==> config.mk <==
export PLATFORM = asap7
export DESIGN_NAME = mem_port_arbiter
export DESIGN_NICKNAME = d
export VERILOG_FILES = /design/src/rtl/mem_arb_pkg.sv /design/src/rtl/arb_watchdog.sv /design/src/rtl/mem_port_arbiter.sv
export SDC_FILE = /design/constraint.sdc
export NUM_CORES = 1
export LEC_CHECK = 0
export ABC_AREA = 1
export CAP_MARGIN = 20
export CORE_MARGIN = 1.5
export CORE_UTILIZATION = 55
export CORNER = BC
export CTS_CLUSTER_DIAMETER = 5
export DETAILED_ROUTE_END_ITERATION = 16
export DONT_BUFFER_PORTS = 1
export PLACE_DENSITY = 0.73
export SLEW_MARGIN = 20
export SYNTH_ARGS = -nofsm -noshare
export SYNTH_HDL_FRONTEND = slang
export SYNTH_HIERARCHICAL = 1
export SYNTH_MINIMUM_KEEP_SIZE = 0
export SYNTH_SLANG_ARGS = --single-unit
==> constraint.sdc <==
# times in ps, capacitances in fF
create_clock -name clk -period 330 [get_ports clk]
set_input_delay 33 -clock clk [delete_from_list [all_inputs] [get_ports clk]]
set_output_delay 33 -clock clk [all_outputs]
set_load 5 [all_outputs]
==> src/rtl/mem_arb_pkg.sv <==
// Shared state encoding and grant codes for the memory port arbiter.
package mem_arb_pkg;

   typedef enum logic [1:0] {
      IDLE = 2'd0,
      WAIT = 2'd1,
      DONE = 2'd2
   } arb_state_t;

   localparam logic GRANT_IF = 1'b0;
   localparam logic GRANT_DM = 1'b1;

endpackage

==> src/rtl/arb_watchdog.sv <==
// Memory latency watchdog: down-counter loaded on clear, expired at terminal count.
// After clear, expired is high during the TIMEOUT-th enabled cycle.
module arb_watchdog #(
   parameter int TIMEOUT = 64
) (
   input  logic clk_sys,
   input  logic rst_b,
   input  logic clear,
   input  logic enable,
   output logic expired
);

   localparam int CW = $clog2(TIMEOUT);
   localparam logic [CW-1:0] LOAD = CW'(TIMEOUT - 1);

   logic [CW-1:0] cnt;

   always_ff @(posedge clk_sys or negedge rst_b) begin
      if (!rst_b) begin
         cnt <= '0;
      end else if (clear) begin
         cnt <= LOAD;
      end else if (enable && !expired) begin
         cnt <= cnt - CW'(1);
      end
   end

   assign expired = (cnt == '0);

endmodule

==> src/rtl/mem_port_arbiter.sv <==
// Shares one single-port variable-latency memory between instruction fetch and data.
// Define ARB_STARVE_GUARD_EN to force a fetch grant after STARVE_LIMIT data grants.
//
// state | meaning
// IDLE  | arbitrate; data has priority over fetch
// WAIT  | access in flight; waiting for mem_ready or watchdog expiry
// DONE  | ack pulse cycle, no arbitration
module mem_port_arbiter
   import mem_arb_pkg::*;
#(
   parameter int ADDR_W       = 32,
   parameter int DATA_W       = 32,
   parameter int TIMEOUT      = 64,
   parameter int STARVE_LIMIT = 4
) (
   input  logic              clk,
   input  logic              rst,
   input  logic              if_req,
   input  logic [ADDR_W-1:0] if_addr,
   output logic              if_ack,
   output logic [DATA_W-1:0] if_rdata,
   input  logic              dm_req,
   input  logic              dm_we,
   input  logic [ADDR_W-1:0] dm_addr,
   input  logic [DATA_W-1:0] dm_wdata,
   output logic              dm_ack,
   output logic [DATA_W-1:0] dm_rdata,
   output logic              mem_req,
   output logic              mem_we,
   output logic [ADDR_W-1:0] mem_addr,
   output logic [DATA_W-1:0] mem_wdata,
   input  logic [DATA_W-1:0] mem_rdata,
   input  logic              mem_ready,
   output logic              grant_data,
   output logic              err
);

   arb_state_t        state, state_nxt;
   logic              pick_dm, wd_clear, wd_enable, wd_expired;
   logic              mem_req_nxt, mem_we_nxt, grant_data_nxt;
   logic              if_ack_nxt, dm_ack_nxt, err_nxt;
   logic [ADDR_W-1:0] mem_addr_nxt;
   logic [DATA_W-1:0] mem_wdata_nxt, if_rdata_nxt, dm_rdata_nxt, rdata_done;

   if (TIMEOUT < 2) begin : g_bad_timeout
      $error("mem_port_arbiter: TIMEOUT must be at least 2");
   end
   if (STARVE_LIMIT < 1) begin : g_bad_starve_limit
      $error("mem_port_arbiter: STARVE_LIMIT must be at least 1");
   end

`ifdef ARB_STARVE_GUARD_EN
   localparam int SW = $clog2(STARVE_LIMIT + 1);
   localparam logic [SW-1:0] STARVE_MAX = SW'(STARVE_LIMIT);

   logic [SW-1:0] starve_cnt;

   assign pick_dm = dm_req && !(if_req && (starve_cnt == STARVE_MAX));

   // Counts data grants that overtook a waiting fetch; cannot pass STARVE_MAX.
   always_ff @(posedge clk or negedge rst) begin
      if (!rst) begin
         starve_cnt <= '0;
      end else if (state == IDLE) begin
         starve_cnt <= (pick_dm && if_req) ? starve_cnt + SW'(1) : '0;
      end
   end
`else
   assign pick_dm = dm_req;
`endif

   arb_watchdog #(.TIMEOUT(TIMEOUT)) u_watchdog (
      .clk_sys (clk),
      .rst_b   (rst),
      .clear   (wd_clear),
      .enable  (wd_enable),
      .expired (wd_expired)
   );

   always_ff @(posedge clk or negedge rst) begin
      if (!rst) state <= IDLE;
      else      state <= state_nxt;
   end

   always_comb begin
      state_nxt      = state;
      wd_clear       = 1'b0;
      wd_enable      = 1'b0;
      mem_req_nxt    = 1'b0;
      mem_we_nxt     = mem_we;
      mem_addr_nxt   = mem_addr;
      mem_wdata_nxt  = mem_wdata;
      grant_data_nxt = grant_data;
      if_ack_nxt     = 1'b0;
      dm_ack_nxt     = 1'b0;
      if_rdata_nxt   = if_rdata;
      dm_rdata_nxt   = dm_rdata;
      err_nxt        = err;
      // A watchdog completion returns zero data to the requester.
      rdata_done     = mem_ready ? mem_rdata : '0;
      unique case (state)
         IDLE: begin
            if (pick_dm) begin
               state_nxt      = WAIT;
               wd_clear       = 1'b1;
               mem_req_nxt    = 1'b1;
               mem_we_nxt     = dm_we;
               mem_addr_nxt   = dm_addr;
               mem_wdata_nxt  = dm_wdata;
               grant_data_nxt = GRANT_DM;
            end else if (if_req) begin
               state_nxt      = WAIT;
               wd_clear       = 1'b1;
               mem_req_nxt    = 1'b1;
               mem_we_nxt     = 1'b0;
               mem_addr_nxt   = if_addr;
               mem_wdata_nxt  = '0;
               grant_data_nxt = GRANT_IF;
            end
         end
         WAIT: begin
            if (mem_ready || wd_expired) begin
               state_nxt = DONE;
               err_nxt   = err | ~mem_ready;
               if (grant_data == GRANT_DM) begin
                  dm_ack_nxt = 1'b1;
                  if (!mem_we) dm_rdata_nxt = rdata_done;
               end else begin
                  if_ack_nxt   = 1'b1;
                  if_rdata_nxt = rdata_done;
               end
            end else begin
               mem_req_nxt = 1'b1;
               wd_enable   = 1'b1;
            end
         end
         DONE:    state_nxt = IDLE;
         default: state_nxt = IDLE;
      endcase
   end

   always_ff @(posedge clk or negedge rst) begin
      if (!rst) begin
         mem_req    <= 1'b0;
         mem_we     <= 1'b0;
         mem_addr   <= '0;
         mem_wdata  <= '0;
         grant_data <= 1'b0;
         if_ack     <= 1'b0;
         dm_ack     <= 1'b0;
         if_rdata   <= '0;
         dm_rdata   <= '0;
         err        <= 1'b0;
      end else begin
         mem_req    <= mem_req_nxt;
         mem_we     <= mem_we_nxt;
         mem_addr   <= mem_addr_nxt;
         mem_wdata  <= mem_wdata_nxt;
         grant_data <= grant_data_nxt;
         if_ack     <= if_ack_nxt;
         dm_ack     <= dm_ack_nxt;
         if_rdata   <= if_rdata_nxt;
         dm_rdata   <= dm_rdata_nxt;
         err        <= err_nxt;
      end
   end

endmodule

==> results of run 1 <==
[layout make-up]
| class | count | area (sq um) | share of cell area |
|---|---|---|---|
| Clock buffer | 19 | 3.78 | 0.0254 |
| Clock inverter | 13 | 1.84 | 0.0123 |
| Inverter | 180 | 7.99 | 0.0537 |
| Multi-Input combinational cell | 429 | 52.1 | 0.350 |
| Sequential cell | 142 | 53.8 | 0.362 |
| Tap cell | 108 | 3.15 | 0.0212 |
| Tie cell | 142 | 6.21 | 0.0417 |
| Timing Repair Buffer | 260 | 20.0 | 0.134 |
[cell families (layout without fill, tap and decap cells)]
kind of cell / count (synthesis) / count (layout) / synth area share
buffers and inverters: 233 / 472 / 0.118
AND/OR/NAND/NOR: 254 / 254 / 0.256
flip-flops: 142 / 142 / 0.448
AO/OA/AOI/OAI: 175 / 175 / 0.177
other: 2 / 142 / 0.000729
[report_power, final]
group / internal [uW] / leakage [uW] / switching (uW) / total, uW
Clock: 346 / 0.00452 / 285 / 632
Combinational: 597 / 0.0494 / 1440 / 2040
Sequential: 981 / 0.0161 / 124 / 1100
[stage by stage]
stage               cell area (sq um)  utilization  power, uW  hold WS, ps
floorplan                         126            -       2850         16.1
global route                      149        0.693       3900        0.336
detailed placement                125        0.583       2920         24.0
global placement                  125        0.583       2910         24.1
CTS                               146        0.682       3780        -10.9
finish                            149        0.693       3780         2.89
[state kept, by name, summed over array words and instances, names as in the netlist]
signal / count
dm_rdata: 32
if_rdata: 32
mem_addr: 32
mem_wdata: 32
u_watchdog/cnt: 6
state: 2
dm_ack: 1
err: 1
grant_data: 1
if_ack: 1
mem_req: 1
mem_we: 1
[critical path: cells and delay by family (launching register included)]
kind / cells / cell delay (ps)
buf+inv: 2 / 41
compound gates: 1 / 16
flops: 1 / 59
simple gates: 6 / 113
[worst max-delay path by stage]
stage	depth (start not counted)	to	slack, ps	from
detailed placement	9	dm_rdata[18]$_DFFE_PN0P_	79	u_watchdog/cnt[0]$_DFFE_PN0P_
finish	9	dm_rdata[0]$_DFFE_PN0P_	69	u_watchdog/cnt[0]$_DFFE_PN0P_
CTS	9	dm_rdata[18]$_DFFE_PN0P_	75	u_watchdog/cnt[0]$_DFFE_PN0P_
global route	9	dm_rdata[14]$_DFFE_PN0P_	62	u_watchdog/cnt[0]$_DFFE_PN0P_
global placement	9	if_rdata[27]$_DFFE_PN0P_	82	u_watchdog/cnt[0]$_DFFE_PN0P_
floorplan	11	u_watchdog/cnt[0]$_DFFE_PN0P_	108	u_watchdog/cnt[0]$_DFFE_PN0P_
[Yosys cell counts (4+ instances only)]
library cell,n,share of area
AND2x2,66,0.048
AO21x1,4,0.0029
AOI21x1,69,0.067
BUFx12f,7,0.015
BUFx2,16,0.0097
BUFx3,19,0.014
BUFx6f,8,0.0097
DFFASRHQNx1,142,0.45
INVx1,174,0.063
INVx2,4,0.0019
NAND2x1,44,0.032
NAND2x2,30,0.036
NAND3x1,67,0.090
NOR2x1,13,0.0095
NOR2x2,31,0.038
OAI21x1,69,0.067
OAI22x1,33,0.040
[layer usage]
layer / track usage / wire (um)
M6: 0 / 0
M5: 0.0406 / 175
M2: 0.204 / 845
M7: 0 / 0
M3: 0.199 / 1270
M4: 0.0430 / 307
==> flow_summary.toml, run 1 <==
[worst_setup_path]
worst-setup-path-type = "reg -> reg"
arrival_ps = 306
r2r_cells = 9
end_kind = "flop"
rr_startpoint = "u_watchdog/cnt[0]$_DFFE_PN0P_"
cp_slowest_cell = "DFFASRHQNx1"
crit_fanout = 27
worst-r2r-setup-slack_ps = 69
slowest_delay_ps = 59
critPathRequiredTime_ps = 376
crit_path_frequent_cell = "NAND2x2"
worstPathCellList = "AND2x2 > NAND2x1 > NOR2x1 > NOR2x2 > INVx2 > NAND2x2 > BUFx6f > OAI21x1 > NAND2x2"
crit_path_start_kind = "flop"
r2r-end = "dm_rdata[0]$_DFFE_PN0P_"

[pwr]
p_leak_uw = 0.0700
power-per-cell-area_nw_per_um2 = 25400
ir_drop_uv = 8240

[hold_path]
min_to = "dm_rdata[26]$_DFFE_PN0P_"
worstHoldStart = "mem_rdata[26]"
hp-class = "in -> reg"
min_delay_path_depth = 4

[detailed_routing]
vias = 8212
vias_per_cell = 6.35
drtAntennaViolNets = 0
wl_per_cell_um = 2.01
drc = 0
initialDrtViolationCount = 114
drt_pass1_iterations = 4
drt_wl_total_um = 2600

[place]
dp.cells = 1021
post-place-ws_ps = 78.7
dp_hpwl_um = 1800
portBuffers = 0
place.gp.congestion = 0.551

[finish]
num_antenna_cells = 0
final_cell_mix = "BUFx2, INVx1, DFFASRHQNx1, TIEHIx1"
nets = 1306
drive_above_1_share = 0.362
finalNonFillerCells = 1293
nFillCells = 1046
syn_to_final_growth_pct = 24.0
layout_commonest_cell = "BUFx2"

[synth]
yosys_warnings = 33
synthesis.area_sq_um = 120
synth_ff_type = "DFFASRHQNx1"
synth_area_per_cell_sq_um = 0.149
yosys_register_bits = 142
synth_cells = 806
synth_cell_types = 22
ys_seq_area_frac = 0.448
async_reset_ff_frac = 1.00

[clock_network]
clkSinkCount = 142
ctsRootBufferMaster = "BUFx4"
numCtsBuffers = 17
clk_pin_slew_ps = 12
htreeDepth = 4
postCtsSetupRepairBufs = 0
cts_max_path_buffers = 2
ctsHoldBuffers = 211
cts_tree = "done"
clkLatencyLatePin_ps = 62

[die]
die_width_um = 17.8
core_area_sq_um = 215
initial_utilization = 0.558
design.die.area_sq_um = 316
rows = 54
top_level_ports = 268
fp.dieH_um = 17.8

[job]
maxCapViolations = 0

[timing]
fin_worst_skew_ps = 4.45
rsz0062_at_grt = "false"
slew_headroom = 0.439
finalHoldViolCount = 0
layout_setup_ws_ps = 69.5
drv_slew = 0
tightest_slew_ps = 179
tns_ps = 0
min_period_ps = 261
max_freq_mhz = 3840
post-route-period-util = 0.790
setup_violations = 0

[global_route]
grt_pass1_wl_um = 4070
grt_usage = 0.0989
overflow = 0
grt_pass1_vias = 7741
grt_max_degree = 143

[status]
outcome = "finished, final reports clean"
Power figures use the tool's default switching activity.
==> inputs of run 2 (changes only) <==
Clock period 330 ps to 270 ps, I/O delays scaled along.
==> run 2 against run 1 <==
  * The flow now finishes with violations (negative hold slack, max-slew violations)
  * Via count grew 9.0%
  * Hold slack lost 11 ps
  * Global-route usage grew 0.18 points
  * Final area grew 5.5%
  * Maximum frequency grew 9.3%
==> flow_summary.toml, run 2 (synthesis gave the netlist of run 1 again) <==
[status]
outcome = "finished, violations left"
failed_checks = "negative hold slack, max-slew violations"

[global_route]
grt_pass1_wl_um = 4130
grt_pass1_vias = 7926
grt_usage = 0.101
overflow = 0
grt_max_degree = 135

[detailed_routing]
drt_pass1_iterations = 4
wl_per_cell_um = 2.07
drtAntennaViolNets = 0
drc = 0
vias_per_cell = 6.37
vias = 8950
initialDrtViolationCount = 192
drt_wl_total_um = 2910

[worst_setup_path]
crit_start = "u_watchdog/cnt[1]$_DFFE_PN0P_"
slowest_delay_ps = 54
critPathRequiredTime_ps = 317
rr_startpoint = "u_watchdog/cnt[1]$_DFFE_PN0P_"
arrival_ps = 286
worstPathCellList = "AND2x2 > NAND2x1 > NOR2x1 > NOR2x2 > INVx2 > NAND2x2 > BUFx6f > OAI21x1 > NAND2x2"
worst-setup-path-type = "reg -> reg"
crit_path_start_kind = "flop"
crit_path_frequent_cell = "NAND2x2"
cp_slowest_cell = "DFFASRHQNx1"
crit_fanout = 16
end_kind = "flop"

[pwr]
p_leak_uw = 0.0750
ir_drop_uv = 10500
power-per-cell-area_nw_per_um2 = 29900

[place]
dp_hpwl_um = 1820
portBuffers = 0
place.gp.congestion = 0.551
dp.cells = 1021

[timing]
min_period_ps = 238
slew_headroom = -0.397
tightest_slew_ps = 447
finalHoldViolCount = 4
tns_ps = 0
rsz0062_at_grt = "false"
max_freq_mhz = 4190
drv_slew = 71
setup_violations = 0
post-route-period-util = 0.883
holdWs_ps = -8.08
fin_worst_skew_ps = 3.73

[clock_network]
clkLatencyLatePin_ps = 62
ctsRootBufferMaster = "BUFx4"
clk_pin_slew_ps = 13
numCtsBuffers = 17
cts_tree = "done"
postCtsSetupRepairBufs = 0
htreeDepth = 4
clkSinkCount = 142
cts_max_path_buffers = 2

[finish]
syn_to_final_growth_pct = 30.8
final_cell_mix = "BUFx2, INVx1, DFFASRHQNx1, TIEHIx1"
drive_above_1_share = 0.417
finalNonFillerCells = 1405
nets = 1418
layout_commonest_cell = "BUFx2"
nFillCells = 900
num_antenna_cells = 0

[die]
initial_utilization = 0.558
die_width_um = 17.8
fp.dieH_um = 17.8
core_area_sq_um = 215
rows = 54
top_level_ports = 268
design.die.area_sq_um = 316

[hold_path]
hp-class = "in -> async"

[job]
maxCapViolations = 0
==> run 2: area by class of cell <==
class | instances | area, sq um | area share
Sequential cell | 142 | 53.8 | 0.343
Multi-Input combinational cell | 429 | 52.1 | 0.332
Timing Repair Buffer | 372 | 28.0 | 0.178
Inverter | 180 | 7.99 | 0.0509
Tie cell | 142 | 6.21 | 0.0396
Clock buffer | 20 | 3.95 | 0.0252
Tap cell | 108 | 3.15 | 0.0201
Clock inverter | 12 | 1.81 | 0.0115
==> run 2: through the flow <==
step | power, uW | setup slack, ps | utilization | area (sq um)
5_1_grt | 4840 | 22.1 | 0.730 | 157
2_1_floorplan | 3490 | 47.6 | - | 126
3_3_place_gp | 3540 | 43.3 | 0.584 | 125
4_1_cts | 4640 | 35.0 | 0.683 | 147
6_report | 4700 | 31.5 | 0.730 | 157
3_5_place_dp | 3560 | 39.3 | 0.584 | 125
==> run 2: metal layers <==
layer,vias to the layer above,GRT usage,wire [um]
M1,3285,-,-
M2,4803,0.207,885
M3,671,0.201,1480
M4,191,0.0434,350
M5,0,0.0443,202
M6,0,0,0
M7,-,0,0
==> run 2: final timing paths <==
check / to / slack (ps) / cells past startpoint
setup reg to reg: dm_rdata[16]$_DFFE_PN0P_ / 32 / 9
setup / recovery: dm_rdata[16]$_DFFE_PN0P_ / 32 / 9
hold reg to reg: err$_DFFE_PN0P_ / 37 / 1
max in group asynchronous: mem_addr[0]$_DFFE_PN0P_ / 136 / 3
hold / removal: mem_wdata[9]$_DFFE_PN0P_ / -8 / 3
min in group clk: err$_DFFE_PN0P_ / 2 / 2
==> run 2: timing repair <==
item / in CTS / in global routing
hold buffers: 212 / 140
endpoints found under the hold margin: 279 / 120
endpoints found under the setup margin: 0 / 0
==> run 2: worst max-delay path, delay by kind of cell (launching register included) <==
kind	cells	cell delay, ps
DFF	1	54
and+or+nand+nor	6	107
buffers and inverters	2	41
AOI/OAI and AO/OA	1	13
==> run 2: power by group <==
part / switching (uW) / leakage [uW] / internal (uW)
registers: 149 / 0.0161 / 1200
logic: 1800 / 0.0543 / 746
clock network: 361 / 0.00467 / 439
==> inputs of run 3 (changes only) <==
Settings changed: SYNTH_HIERARCHICAL 1 to not set, SYNTH_MINIMUM_KEEP_SIZE 0 to not set.
Clock period 270 ps to 280 ps, I/O delays scaled along.
==> run 3 against run 2 <==
  * The flow now finishes without violations
  * Final area shrank 4.8%
  * Final cell count grew 1.0%
  * Utilization grew 4.3 points
  * Routed wire length grew 0.27%
  * Clock skew shrank 0.059 ps
  * Highest routed layer unchanged
==> flow_summary.toml, run 3 <==
[status]
outcome = "finished, final reports clean"

[worst_setup_path]
crit_fanout = 21
crit_start = "u_watchdog.cnt[0]$_DFFE_PN0P_"
setup.worst_path.end = "dm_rdata[4]$_DFFE_PN0P_"
critPathRequiredTime_ps = 336
crit_path_start_kind = "flop"
arrival_ps = 272
crit_path_frequent_cell = "NAND2x1"
end_kind = "flop"
r2r_cells = 7
slowest_delay_ps = 56
r2r-end = "dm_rdata[4]$_DFFE_PN0P_"
worst-r2r-setup-slack_ps = 64
worstPathCellList = "NAND2x2 > NOR2x1 > NAND2x1 > AOI21x1 > BUFx3 > NAND3x1 > NAND2x1"
cp_slowest_cell = "DFFASRHQNx1"
rr_startpoint = "u_watchdog.cnt[0]$_DFFE_PN0P_"
worst-setup-path-type = "reg -> reg"

[detailed_routing]
drtAntennaViolNets = 0
wl_per_cell_um = 2.06
wl_m2_um = 813
vias_per_cell = 6.48
wl_m3_um = 1480
initialDrtViolationCount = 221
drt_wl_total_um = 2920
drt_pass1_iterations = 4
m4WireLength_um = 400
vias = 9189
drc = 0

[synth]
synth_ff_type = "DFFASRHQNx1"
async_reset_ff_frac = 1.00
synth_common_cells = "INVx1, DFFASRHQNx1, NOR2x1"
yosys_register_bits = 142
yosys.area.top_type = "DFFASRHQNx1"
yosys_warnings = 1
synth_area_per_cell_sq_um = 0.137
synth.top_cell.area_share = 0.493
yosysMostFrequentCell = "INVx1"
ys_seq_area_frac = 0.493
synth.area.top_cells = "DFFASRHQNx1, INVx1, OAI21x1, NOR2x1, AO21x1"
synth_cell_types = 24
synthesis.area_sq_um = 109
synth_cells = 799

[finish]
drive_above_1_share = 0.356
final_cell_mix = "BUFx2, INVx1, DFFASRHQNx1, TIEHIx1, NOR2x1"
final_util = 0.773
syn_to_final_growth_pct = 36.9
final_cell_area_sq_um = 150
layout_commonest_cell = "BUFx2"
nets = 1438
num_antenna_cells = 0

[die]
initial_utilization = 0.565
core_area_sq_um = 193
top_level_ports = 268
die_width_um = 17.1
rows = 51
fp.dieH_um = 17.1
design.die.area_sq_um = 292

[place]
post-place-ws_ps = 73.8
place.gp.congestion = 0.551
portBuffers = 0
dp_hpwl_um = 1710
place_area_sq_um = 115

[timing]
layout_setup_ws_ps = 64.0
slew_headroom = 0.537
tightest_slew_ps = 148
finalHoldViolCount = 0
rsz0062_at_grt = "false"
fin_worst_skew_ps = 3.67
min_period_ps = 216
max_freq_mhz = 4630
drv_slew = 0
tns_ps = 0
post-route-period-util = 0.771
setup_violations = 0

[global_route]
grt_pass1_vias = 7479
grt_usage = 0.102
grt_pass1_wl_um = 3790
overflow = 0
grt_max_degree = 139

[clock_network]
ctsHoldBuffers = 211
cts_max_path_buffers = 2
cts_tree = "done"
clkLatencyLatePin_ps = 62
htreeDepth = 4
ctsRootBufferMaster = "BUFx4"
clk_pin_slew_ps = 13
numCtsBuffers = 17
postCtsSetupRepairBufs = 0
clkSinkCount = 142

[job]
maxCapViolations = 0

[hold_path]
hp-class = "in -> reg"

[pwr]
power-per-cell-area_nw_per_um2 = 28000
ir_drop_uv = 12100
p_leak_uw = 0.0684
p_total_uw = 4190
==> run 3: final cells by class <==
cell class | count | area, sq um
clock buffers | 17 | 3.37
clock inverters | 15 | 2.60
fillers | 779 | 43.8
inverters | 211 | 9.27
multi-input cells | 395 | 41.7
flip-flops and latches | 142 | 53.8
well taps | 102 | 2.97
tie cells | 142 | 6.21
repair buffers | 395 | 29.5
==> run 3: worst min path at each step <==
stage | from | end | slack [ps] | cells after the start
finish | dm_wdata[12] | mem_wdata[12]$_DFFE_PN0P_ | 3 | 4
global route | dm_wdata[25] | mem_wdata[25]$_DFFE_PN0P_ | 0.3 | 4
CTS | if_addr[13] | mem_addr[13]$_DFFE_PN0P_ | -16 | 4
detailed placement | rst | if_rdata[14]$_DFFE_PN0P_ | 19 | 0
global placement | rst | if_rdata[17]$_DFFE_PN0P_ | 19 | 0
floorplan | rst | dm_ack$_DFF_PN0_ | 11 | 0
==> run 3: worst max-delay path: cells and delay by family, from the launching register on <==
family	cells	cell delay (ps)
AND/OR/NAND/NOR	5	95
buffers and inverters	1	35
flip-flops	1	56
AO/OA/AOI/OAI	1	10
==> run 3: report_power, final <==
group | total, uW | switching [uW] | leakage [uW] | internal, uW
Combinational | 2080 | 1450 | 0.0478 | 630
Sequential | 1360 | 170 | 0.0161 | 1190
Clock | 745 | 367 | 0.00444 | 378
==> run 3: through the flow <==
step / hold slack, ps / std cells
detailed placement: 19.4 / 1007
floorplan: 11.1 / 940
finish: 2.76 / 1419
global route: 0.264 / 1419
global placement: 19.1 / 1007
CTS: -16.1 / 1250
==> run 3: layer usage <==
metal / track usage / vias to the layer above / share of wire
M1: - / 3326 / -
M2: 0.209 / 4815 / 0.28
M3: 0.205 / 840 / 0.51
M4: 0.0488 / 208 / 0.14
M5: 0.0397 / 0 / 0.078
M6: 0 / 0 / 0
M7: 0 / - / 0
==> run 3: logic make-up after synthesis <==
family / share of synthesized area
AO/OA/AOI/OAI: 0.175
XOR/XNOR: 0.00147
buffers and inverters: 0.125
flip-flops: 0.493
other: 0.000400
AND/OR/NAND/NOR: 0.205
